===== src/rtl/serial_frame_receiver.sv =====
// Serial frame receiver: shifts S_IN into WORD_W-bit frames delimited by SYNC and queues good words in a FWFT FIFO.
// Optional parity checking (extra even-parity bit per frame) is compiled in with `define SERIAL_FRAME_PARITY_EN.
module serial_frame_receiver #(
    parameter int WORD_W     = 16,
    parameter int FIFO_DEPTH = 4,
    parameter int MSB_FIRST  = 1
) (
    input  logic                                LINK_CLK,
    input  logic                                RESET,
    input  logic                                S_IN,
    input  logic                                SYNC,
    output logic [WORD_W-1:0]                   OUT_DATA,
    output logic                                OUT_VALID,
    input  logic                                OUT_READY,
    output logic [$clog2(FIFO_DEPTH+1)-1:0]     FIFO_LEVEL,
    output logic                                FRAME_ERR,
    output logic                                PAR_ERR,
    output logic                                OVERFLOW,
    input  logic                                CLR_OVF
);

`ifdef SERIAL_FRAME_PARITY_EN
    localparam int PAR_BITS = 1;
`else
    localparam int PAR_BITS = 0;
`endif

    localparam int F     = WORD_W + PAR_BITS;
    localparam int CNT_W = $clog2(F + 1);
    localparam int PTR_W = $clog2(FIFO_DEPTH);
    localparam int LVL_W = $clog2(FIFO_DEPTH + 1);

    localparam logic [CNT_W-1:0] CNT_SAT  = CNT_W'(F);
    localparam logic [CNT_W-1:0] CNT_LAST = CNT_W'(F - 1);
    localparam logic [LVL_W-1:0] LVL_FULL = LVL_W'(FIFO_DEPTH);

    logic [WORD_W-1:0] shift_q, shift_d;
    logic [CNT_W-1:0]  cnt_q, cnt_d;
    logic [PTR_W-1:0]  wr_ptr_q, wr_ptr_d;
    logic [PTR_W-1:0]  rd_ptr_q, rd_ptr_d;
    logic [LVL_W-1:0]  level_q, level_d;
    logic              frame_err_q, frame_err_d;
    logic              par_err_q, par_err_d;
    logic              ovf_q, ovf_d;
    logic [WORD_W-1:0] mem_q [FIFO_DEPTH];
    logic [WORD_W-1:0] mem_d [FIFO_DEPTH];

    logic [WORD_W-1:0] shift_nx;
    logic [WORD_W-1:0] word;
    logic              par_bad;
    logic              len_ok;
    logic              good;
    logic              pop;
    logic              full;
    logic              ovf_set;
    logic              wr_en;

    // NOTE: every signal written here gets a default first so no path leaves it unassigned (no latch).
    always_comb begin
        shift_nx = shift_q;
        word     = '0;
        par_bad  = 1'b0;

        if (MSB_FIRST != 0) begin
            shift_nx = {shift_q[WORD_W-2:0], S_IN};
        end else begin
            shift_nx = {S_IN, shift_q[WORD_W-1:1]};
        end

`ifdef SERIAL_FRAME_PARITY_EN
        // The SYNC bit is the parity bit, so the payload is what was already shifted in.
        word    = shift_q;
        par_bad = (^shift_q) ^ S_IN;
`else
        word    = shift_nx;
        par_bad = 1'b0;
`endif

        shift_d = shift_nx;
        len_ok  = (cnt_q == CNT_LAST);
        good    = SYNC && len_ok && !par_bad;

        if (SYNC) begin
            cnt_d = '0;
        end else if (cnt_q == CNT_SAT) begin
            cnt_d = cnt_q;
        end else begin
            cnt_d = cnt_q + CNT_W'(1);
        end

        frame_err_d = SYNC && !len_ok;
        par_err_d   = SYNC && len_ok && par_bad;

        pop     = (level_q != '0) && OUT_READY;
        full    = (level_q == LVL_FULL);
        ovf_set = good && full && !pop;
        wr_en   = good && !ovf_set;

        mem_d = mem_q;
        if (wr_en) begin
            mem_d[wr_ptr_q] = word;
        end

        wr_ptr_d = wr_en ? wr_ptr_q + PTR_W'(1) : wr_ptr_q;
        rd_ptr_d = pop   ? rd_ptr_q + PTR_W'(1) : rd_ptr_q;

        case ({wr_en, pop})
            2'b10:   level_d = level_q + LVL_W'(1);
            2'b01:   level_d = level_q - LVL_W'(1);
            default: level_d = level_q;
        endcase

        // A drop in the same cycle as a clear leaves the flag set.
        if (ovf_set) begin
            ovf_d = 1'b1;
        end else if (CLR_OVF) begin
            ovf_d = 1'b0;
        end else begin
            ovf_d = ovf_q;
        end
    end

    always_ff @(posedge LINK_CLK) begin
        if (RESET) begin
            shift_q     <= '0;
            cnt_q       <= '0;
            wr_ptr_q    <= '0;
            rd_ptr_q    <= '0;
            level_q     <= '0;
            frame_err_q <= 1'b0;
            par_err_q   <= 1'b0;
            ovf_q       <= 1'b0;
        end else begin
            shift_q     <= shift_d;
            cnt_q       <= cnt_d;
            wr_ptr_q    <= wr_ptr_d;
            rd_ptr_q    <= rd_ptr_d;
            level_q     <= level_d;
            frame_err_q <= frame_err_d;
            par_err_q   <= par_err_d;
            ovf_q       <= ovf_d;
        end
    end

    // NOTE: FIFO storage is deliberately not reset; OUT_DATA is gated by OUT_VALID so stale entries never show.
    always_ff @(posedge LINK_CLK) begin
        mem_q <= mem_d;
    end

    assign OUT_VALID  = (level_q != '0);
    assign OUT_DATA   = OUT_VALID ? mem_q[rd_ptr_q] : '0;
    assign FIFO_LEVEL = level_q;
    assign FRAME_ERR  = frame_err_q;
    assign PAR_ERR    = par_err_q;
    assign OVERFLOW   = ovf_q;

endmodule


===== config.mk =====
export PLATFORM = ihp-sg13g2
export DESIGN_NAME = serial_frame_receiver
export DESIGN_NICKNAME = d
export VERILOG_FILES = /design/src/rtl/serial_frame_receiver.sv
export SDC_FILE = /design/constraint.sdc
export NUM_CORES = 1
export LEC_CHECK = 0
export BUFFER_PORTS_ARGS = -buffer_cell sg13g2_buf_2
export CAP_MARGIN = 15
export CORE_MARGIN = 25
export CORE_UTILIZATION = 30
export DETAILED_ROUTE_END_ITERATION = 8
export SLEW_MARGIN = 10
export SYNTH_ARGS = -nofsm -noshare
export SYNTH_HDL_FRONTEND = slang
export SYNTH_SLANG_ARGS = --single-unit

===== constraint.sdc =====
create_clock -name LINK_CLK -period 1.42 [get_ports LINK_CLK]
set_input_delay 0.071 -clock LINK_CLK [delete_from_list [all_inputs] [get_ports LINK_CLK]]
set_output_delay 0.071 -clock LINK_CLK [all_outputs]
set_load 0.02 [all_outputs]

==> flow_metrics.py, run 1 <==
metrics = {
    "synthesis": {
        "syn_area_per_cell_um2": 25.3,
        "ys_seq_elements": 93,
        "netlist_area_um2": 7550,
        "synthCells": 298,
        "seq_area_frac_synth_pct": 60.4,
        "synth_area_leaders": "dfrbpq_1 60%, mux2_1 14%, mux4_1 8.1%",
        "synth_cell_types": 32,
        "synth_top_cell_by_area": "dfrbpq_1",
        "synth_top_area_share_pct": 60.4,
        "yosysWarnings": 1,
        "ys.flop_type": "dfrbpq_1",
    },
    "cts": {
        "cts-root-buf": "buf_8",
        "h-tree-depth": 4,
        "insertion_delay_ps": 300,
        "numCtsBuffers": 17,
        "cts_buffer_depth": 2,
        "clkTransAtPathRegs_ps": 30,
        "clkSinkCount": 93,
        "tritoncts": "built",
        "postCtsSetupBuffers": 0,
    },
    "sta": {
        "slew_viol_final": 0,
        "fin_crit_sh_pct": 96.2,
        "worst_pin_slew_ps": 242,
        "setup-violations-final": 0,
        "holdWs_ps": 138,
        "rsz0062_at_grt": "yes",
        "skew_ps": 5.75,
        "hold_viol_final": 0,
        "clock.fmax_mhz": 732,
        "period_needed_ps": 1370,
        "relSlewSlack_pct": 90.3,
        "drv_fanout": 1,
    },
    "detailed_routing": {
        "via_count": 2488,
        "wl_per_cell_um": 26.1,
        "postRouteWirelength_um": 11700,
        "drtIter0Drc": 89,
        "drtPass1Iterations": 4,
        "drtAntennaViolNets": 0,
        "vias_per_cell": 5.53,
        "drc": 0,
    },
    "place": {
        "gp_congestion": 0.460,
        "io_buffers": 27,
        "placed_cells": 426,
        "hpwl_um": 8710,
    },
    "critical_path": {
        "crit_path_start": "rd_ptr_q[0]",
        "crit_fanout": 6,
        "crit_arrival_ps": 1300,
        "critPathRequiredTime_ps": 1350,
        "reg2reg_from": "cnt_q[1]",
        "startpoint_type": "flop",
        "end_kind": "output port",
        "crit_type": "flop to output port",
    },
    "cells_and_area": {
        "layout_common_cells": "93 x dfrbpq_1, 93 x tiehi, 59 x mux2_1, 33 x buf_2, 19 x and2_1",
        "final_util_pct": 38.2,
        "n_fill_cell": 1498,
        "num_antenna_cells": 0,
        "fin_nets": 455,
        "drive_gt1_share_pct": 14.2,
        "stdcell_count": 450,
        "synthToLayoutAreaGrowth_pct": 24.0,
    },
    "die": {
        "rows": 41,
        "die_y_um": 209,
        "start_util_pct": 30.8,
        "core_um2": 24500,
        "ios": 29,
        "dieArea_um2": 43500,
        "die_width_um": 209,
        "n_tap_cell": 0,
    },
    "pwr": {
        "sequentialPowerShare_pct": 58.4,
        "switching_share_pct": 13.7,
        "p_int_mw": 5.27,
        "vdd_drop_max_mv": 10.8,
        "p_leak_nw": 999,
        "p_sw_mw": 0.834,
        "p_comb_share_pct": 1.2,
        "power_density_nw_per_um2": 652,
        "pwr-share-clk_pct": 40.4,
    },
    "global_routing": {
        "grt.metal3_usage_pct": 6.45,
        "grt_pass1_vias": 2789,
        "grt_max_degree": 17,
        "grt-busiest-layer": "Metal2",
        "antenna_found_initial": 0,
        "use_metal4_pct": 0,
        "use_metal2_pct": 9.45,
        "grt-ovfl-total": 0,
        "grt_use_total_pct": 3.90,
        "grt_pass1_wl_um": 18600,
    },
    "run_status": {
        "violations": "max-fanout violations",
        "status": "complete, but fails checks",
    },
    "flow_run": {
        "cap_violations": 0,
    },
    "min_path": {
        "hold_path.startpoint": "OUT_READY",
        "min_path_type": "input pin to flop",
    },
}
## through the flow
| stage | TNS (ps) | instance area [um2] | total power [mW] | setup slack (ps) |
|---|---|---|---|---|
| floorplan | 0 | 8210 | 3.64 | 107 |
| global placement | 0 | 8520 | 3.65 | 133 |
| detailed placement | 0 | 8520 | 3.66 | 100 |
| CTS | 0 | 9350 | 6.14 | 16.0 |
| global route | -228 | 9360 | 6.26 | -35.1 |
| finish | 0 | 9360 | 6.10 | 53.5 |
## cell usage after synthesis, drive strengths merged (2+ instances only)
| cell type | number |
|---|---|
| a21o | 2 |
| nor4 | 7 |
| nand2 | 4 |
| a21oi | 3 |
| nand3 | 4 |
| nand2b | 2 |
| mux4 | 16 |
| and2 | 19 |
| nor3 | 8 |
| xor2 | 4 |
| nor2b | 18 |
| inv | 7 |
| nand4 | 7 |
| dfrbpq | 93 |
| xnor2 | 2 |
| nor2 | 9 |
| buf | 18 |
| mux2 | 65 |
| o21ai | 3 |
## logic make-up after synthesis
| group | Yosys count | synth area share, % |
|---|---|---|
| muxes | 81 | 23.9 |
| DFF | 93 | 60.4 |
| other | 2 | 0.192 |
| AOI/OAI and AO/OA | 10 | 1.39 |
| and+or+nand+nor | 81 | 10.1 |
| xor gates and xnor gates | 6 | 1.15 |
| buffers and inverters | 25 | 2.89 |
## registers in the layout, summed over array words and instances (netlist names)
| name | cells |
|---|---|
| cnt_q | 5 |
| wr_ptr_q | 2 |
| FIFO_LEVEL | 3 |
| rd_ptr_q | 2 |
| OVERFLOW | 1 |
| mem_q | 64 |
| shift_q | 15 |
| FRAME_ERR | 1 |
## power by group through the flow
| stage | Clock (mW) | Sequential [mW] | Combinational, mW |
|---|---|---|---|
| 6_report | 2.47 | 3.56 | 0.0723 |
| 5_1_grt | 2.62 | 3.56 | 0.0840 |
| 4_1_cts | 2.52 | 3.56 | 0.0687 |
| 3_5_place_dp | 0 | 3.59 | 0.0620 |
| 3_3_place_gp | 0 | 3.59 | 0.0608 |
| 2_1_floorplan | 0 | 3.59 | 0.0432 |
## area by class of cell
cell class / instances / area (um2) / share of cell area, %
Clock inverter: 3 / 16.3 / 0.175
Inverter: 7 / 38.1 / 0.407
Multi-Input combinational cell: 178 / 2760 / 29.5
Clock buffer: 17 / 749 / 8.01
Timing Repair Buffer: 58 / 555 / 5.93
Sequential cell: 93 / 4560 / 48.7
Tie cell: 94 / 682 / 7.29
## repair_timing
action | CTS | global route
setup endpoints to repair | 0 | 23
hold buffers | 4 | 0
gates resized for setup | 0 | 4
endpoints found under the hold margin | 12 | 0
## per-layer routing
layer | wire, um | vias to the layer above
Metal2 | 6530 | 1109
Metal1 | - | 1367
Metal5 | 0 | -
Metal3 | 5170 | 12
Metal4 | 36 | 0
## worst max-delay path, stage by stage, from the launching register on
cell	delay, ps
dfrbpq_1	300
buf_2	240
mux4_1	280
and2_1	80
buf_2	90
## path summary, 6_finish.rpt
path                            slack, ps  depth (start not counted)      endpoint
worst min-delay path                  140                          5      OVERFLOW
worst min register to register        320                          1   shift_q[13]
worst max-delay path                   50                          4  OUT_DATA[11]
worst max register to register        110                          6     mem_q[24]
No activity file was read; power rests on OpenSTA's default activity.
==> inputs of run 2 (changes only) <==
PLACE_DENSITY_LB_ADDON = 0.25   (was not set)
==> run 2 against run 1 <==
The flow still finishes with violations (max-fanout violations); setup slack better by 49 ps; critical path type is now flop to flop; critical endpoint is now mem_q[15]; sequential power about the same; clock power about the same; highest routed layer is now Metal5.
==> flow_metrics.py, run 2 (synthesis gave the netlist of run 1 again) <==
metrics = {
    "detailed_routing": {
        "via_count": 2498,
        "dr_wl_metal4_um": 41,
        "wl_per_cell_um": 26.3,
        "wl_metal2_um": 6650,
        "wl_metal3_um": 5210,
        "drtIter0Drc": 134,
        "drtAntennaViolNets": 0,
        "drc": 0,
        "postRouteWirelength_um": 11900,
        "drtPass1Iterations": 4,
        "vias_per_cell": 5.53,
    },
    "sta": {
        "relSlewSlack_pct": 90.4,
        "skew_ps": 3.32,
        "drv_fanout": 1,
        "clock.fmax_mhz": 759,
        "setup-violations-final": 0,
        "setup_slack_ps": 102,
        "period_needed_ps": 1320,
        "worst_pin_slew_ps": 242,
        "hold_viol_final": 0,
        "setup_tns_ps": 0,
        "rsz0062_at_grt": "no",
        "slew_viol_final": 0,
        "fin_crit_sh_pct": 92.8,
        "holdWs_ps": 138,
    },
    "die": {
        "core_um2": 24500,
        "dieArea_um2": 43500,
        "rows": 41,
        "start_util_pct": 30.8,
        "ios": 29,
        "die_width_um": 209,
        "n_tap_cell": 0,
        "die_y_um": 209,
    },
    "cts": {
        "tritoncts": "built",
        "cts_buffer_depth": 2,
        "clkTransAtPathRegs_ps": 30,
        "cts-root-buf": "buf_8",
        "clkSinkCount": 93,
        "numCtsBuffers": 17,
        "insertion_delay_ps": 290,
        "h-tree-depth": 4,
    },
    "pwr": {
        "power_density_nw_per_um2": 651,
        "vdd_drop_max_mv": 5.62,
        "p_leak_nw": 999,
    },
    "cells_and_area": {
        "fin_nets": 457,
        "multi_input_area_um2": 2760,
        "n_fill_cell": 1488,
        "num_antenna_cells": 0,
        "largest_reg_flops": 64,
        "drive_gt1_share_pct": 14.2,
        "layout_common_cells": "93 x dfrbpq_1, 93 x tiehi, 59 x mux2_1, 35 x buf_2, 19 x and2_1",
        "reg_top3": "mem_q x64, shift_q x15, cnt_q x5",
        "top_register": "mem_q",
        "ff_latch_area_um2": 4560,
        "synthToLayoutAreaGrowth_pct": 24.0,
    },
    "critical_path": {
        "reg2reg_from": "cnt_q[1]",
        "crit_type": "flop to flop",
        "rrSetupSlack_ps": 100,
        "crit_fanout": 8,
        "startpoint_type": "flop",
        "r2r_end": "mem_q[15]",
        "reg2reg_depth": 5,
        "crit_arrival_ps": 1490,
        "critPathRequiredTime_ps": 1590,
        "end_kind": "flop",
    },
    "global_routing": {
        "grt_pass1_vias": 2775,
        "grt_pass1_wl_um": 18900,
        "grt_max_degree": 17,
        "grt-ovfl-total": 0,
        "grt_use_total_pct": 3.95,
        "antenna_found_initial": 0,
    },
    "place": {
        "dp_slack_ps": 76.3,
        "gp_congestion": 0.463,
        "hpwl_um": 8860,
        "io_buffers": 27,
    },
    "flow_run": {
        "cap_violations": 0,
    },
    "run_status": {
        "violations": "max-fanout violations",
        "status": "complete, but fails checks",
    },
    "min_path": {
        "hold_depth": 5,
        "hold_path.startpoint": "OUT_READY",
        "min_path_type": "input pin to flop",
        "hold_path_end": "OVERFLOW",
    },
}
-- run 2: cell count changes in the layout (fill, tap and decap cells not counted), sizes merged --
| cell | previous run | this run |
|---|---|---|
| buf | 71 | 73 |
-- run 2: through the flow --
| step | area, um2 | util, % | power [mW] | std cells |
|---|---|---|---|---|
| final | 9360 | 38.2 | 6.09 | 452 |
| after global routing | 9360 | 38.2 | 6.25 | 452 |
| after CTS | 9320 | 38.1 | 6.14 | 449 |
| after detailed placement | 8490 | 34.7 | 3.65 | 425 |
| after global placement | 8490 | 34.7 | 3.65 | 425 |
| after floorplan | 8210 | - | 3.64 | 390 |
-- run 2: power by group --
group,switching (mW),internal [mW]
Sequential,0.00577,3.56
Clock,0.767,1.69
Combinational,0.0501,0.0199
Total,0.823,5.27
-- run 2: worst max path at each step --
stage	from	slack (ps)	cells past startpoint	to
floorplan	cnt_q[1]	110	5	mem_q[10]
global placement	cnt_q[1]	110	5	mem_q[30]
detailed placement	cnt_q[1]	80	5	mem_q[52]
CTS	FIFO_LEVEL[2]	40	5	OUT_DATA[5]
global route	FIFO_LEVEL[2]	4	5	OUT_DATA[6]
finish	cnt_q[1]	100	5	mem_q[15]
-- run 2: layer usage --
layer | vias to the layer above | share of wire [%] | GRT usage, %
Metal5 | - | 0.042 | 0
Metal4 | 3 | 0.34 | 0
Metal3 | 18 | 44 | 6.32
Metal2 | 1106 | 56 | 9.87
Metal1 | 1371 | - | -
-- run 2: critical path: stages, from the launching register on --
cell and delay, ps:
dfrbpq_1 230, and4_2 240, nand2_2 110, nor4_2 190, buf_2 220, mux2_2 210
-- run 2: layout make-up --
| class | instances | area share, % |
|---|---|---|
| clock buffers | 17 | 8.01 |
| clock inverters | 3 | 0.175 |
| inverters | 7 | 0.407 |
| multi-input cells | 178 | 29.5 |
| flip-flops and latches | 93 | 48.7 |
| tie cells | 94 | 7.29 |
| repair buffers | 60 | 5.95 |
-- run 2: timing repair --
item,4_1_cts,5_1_grt
hold endpoints to repair,11,0
gates resized for setup,0,3
setup endpoints to repair,0,40
hold buffers,4,0
setup buffers,0,3
==> inputs of run 3 (changes only) <==
PLACE_DENSITY_LB_ADDON = not set   (was 0.25)
clock period = 1.3 ns   (was 1.42 ns; I/O delays follow)
==> run 3 against run 2 <==
Combinational power up 16%; total power up 9.4%; clock power up 9.3%; worst hold slack worse by 59 ps; via count down 1.0%; setup slack worse by 11 ps; the run still ends with max-fanout violations unresolved; die area unchanged; clock-buffer cell count unchanged; sequential power up 9.3%; highest routed layer unchanged.
==> flow_metrics.py, run 3 (synthesis gave the netlist of run 1 again) <==
metrics = {
    "run_status": {
        "status": "complete, but fails checks",
        "violations": "max-fanout violations",
    },
    "cells_and_area": {
        "top_register": "mem_q",
        "final_common_cell": "tiehi",
        "synthToLayoutAreaGrowth_pct": 25.9,
        "fin_nets": 465,
        "final_util_pct": 38.8,
        "num_antenna_cells": 0,
        "largest_reg_flops": 64,
        "final_area_um2": 9500,
        "layout_common_cells": "93 x tiehi, 92 x dfrbpq_1, 59 x mux2_1, 35 x buf_2",
        "drive_gt1_share_pct": 16.1,
        "reg_top3": "mem_q x64, shift_q x15, cnt_q x5",
    },
    "detailed_routing": {
        "drtPass1Iterations": 5,
        "postRouteWirelength_um": 12000,
        "drtAntennaViolNets": 0,
        "wl_per_cell_um": 26.1,
        "vias_per_cell": 5.37,
        "via_count": 2472,
        "drtIter0Drc": 104,
        "drc": 0,
    },
    "die": {
        "dieArea_um2": 43500,
        "start_util_pct": 30.8,
        "ios": 29,
        "rows": 41,
        "core_um2": 24500,
        "n_tap_cell": 0,
        "die_y_um": 209,
        "die_width_um": 209,
    },
    "cts": {
        "cts_buffer_depth": 2,
        "clkSinkCount": 93,
        "cts-root-buf": "buf_8",
        "tritoncts": "built",
        "clkTransAtPathRegs_ps": 30,
        "numCtsBuffers": 17,
        "insertion_delay_ps": 300,
        "h-tree-depth": 4,
    },
    "critical_path": {
        "crit_type": "flop to output port",
        "crit_fanout": 8,
        "reg2reg_depth": 6,
        "rrSetupSlack_ps": 100,
        "end_kind": "output port",
        "r2r_end": "mem_q[3]",
        "startpoint_type": "flop",
        "reg2reg_from": "cnt_q[2]",
        "crit_arrival_ps": 1140,
        "crit_path_start": "rd_ptr_q[0]",
        "critPathRequiredTime_ps": 1240,
    },
    "global_routing": {
        "antenna_found_initial": 0,
        "grt-ovfl-total": 0,
        "grt_use_total_pct": 3.95,
        "grt_max_degree": 17,
        "grt_pass1_vias": 2770,
        "grt_pass1_wl_um": 18700,
    },
    "pwr": {
        "power_density_nw_per_um2": 701,
        "vdd_drop_max_mv": 6.23,
        "switching_share_pct": 13.6,
        "pwr-share-clk_pct": 40.4,
        "p_sw_mw": 0.908,
        "p_leak_nw": 993,
        "p_comb_share_pct": 1.2,
        "p_int_mw": 5.75,
        "sequentialPowerShare_pct": 58.4,
    },
    "min_path": {
        "min_path_type": "input pin to flop",
        "hold_path.startpoint": "SYNC",
        "hold_depth": 3,
        "hold_path_end": "cnt_q[3]",
    },
    "sta": {
        "clock.fmax_mhz": 827,
        "fin_crit_sh_pct": 93.0,
        "setup-violations-final": 0,
        "setup_tns_ps": 0,
        "rsz0062_at_grt": "no",
        "relSlewSlack_pct": 90.0,
        "slew_viol_final": 0,
        "hold_viol_final": 0,
        "worst_pin_slew_ps": 250,
        "drv_fanout": 1,
        "holdWs_ps": 78.6,
        "skew_ps": 5.71,
        "period_needed_ps": 1210,
    },
    "flow_run": {
        "cap_violations": 0,
    },
    "place": {
        "placed_cell_area_um2": 8620,
        "gp_congestion": 0.445,
        "hpwl_um": 9020,
        "io_buffers": 27,
    },
}
[run 3: cell count changes in the layout (fill, tap and decap cells not counted)]
cell / delta
dfrbpq_1: -1
buf_8: +4
buf_1: +1
or3_2: +1
dfrbpq_2: +1
buf_4: +4
dlygate4sd3_1: -1
or3_1: -1
[run 3: worst max-delay path by stage]
stage	to
3_5_place_dp	mem_q[11]
6_report	OUT_DATA[14]
2_1_floorplan	mem_q[10]
5_1_grt	OUT_DATA[7]
3_3_place_gp	mem_q[28]
4_1_cts	mem_q[28]
[run 3: through the flow]
stage               cells  power [mW]  setup slack (ps)
global route          460        6.82             0.409
detailed placement    433        4.00              22.1
CTS                   456        6.71              5.58
finish                460        6.66              91.1
floorplan             390        3.97              15.6
global placement      433        3.99              66.2
[run 3: layout make-up]
cell class / instances / area [um2]
fillers: 1490 / 15000
flip-flops and latches: 93 / 4560
multi-input cells: 178 / 2760
repair buffers: 68 / 700
clock buffers: 17 / 749
tie cells: 94 / 682
inverters: 7 / 38.1
clock inverters: 3 / 16.3
[run 3: per-layer routing]
metal	wire length, um	vias up	GRT usage, %
Metal3	5030	21	6.08
Metal4	95	2	0
Metal1	-	1380	-
Metal2	6850	1069	10.2
Metal5	4	-	0
[run 3: timing repair]
item | 4_1_cts | 5_1_grt
endpoints found under the setup margin | 17 | 48
setup buffers | 0 | 4
gates resized for setup | 6 | 4
hold buffers | 3 | 0
pin swaps | 1 | 4
endpoints found under the hold margin | 6 | 0
[run 3: critical path, stage by stage (launching register included)]
cell      delay (ps)
dfrbpq_2         260
buf_8            140
mux4_1           260
and2_1            90
buf_2             90
[run 3: power by group through the flow]
stage                     combinational (mW)  clock (mW)  sequential (mW)
after floorplan                       0.0472           0             3.92
after global placement                0.0704           0             3.92
after detailed placement              0.0719           0             3.92
after CTS                             0.0776        2.74             3.89
after global routing                  0.0951        2.84             3.89
final                                 0.0812        2.69             3.89
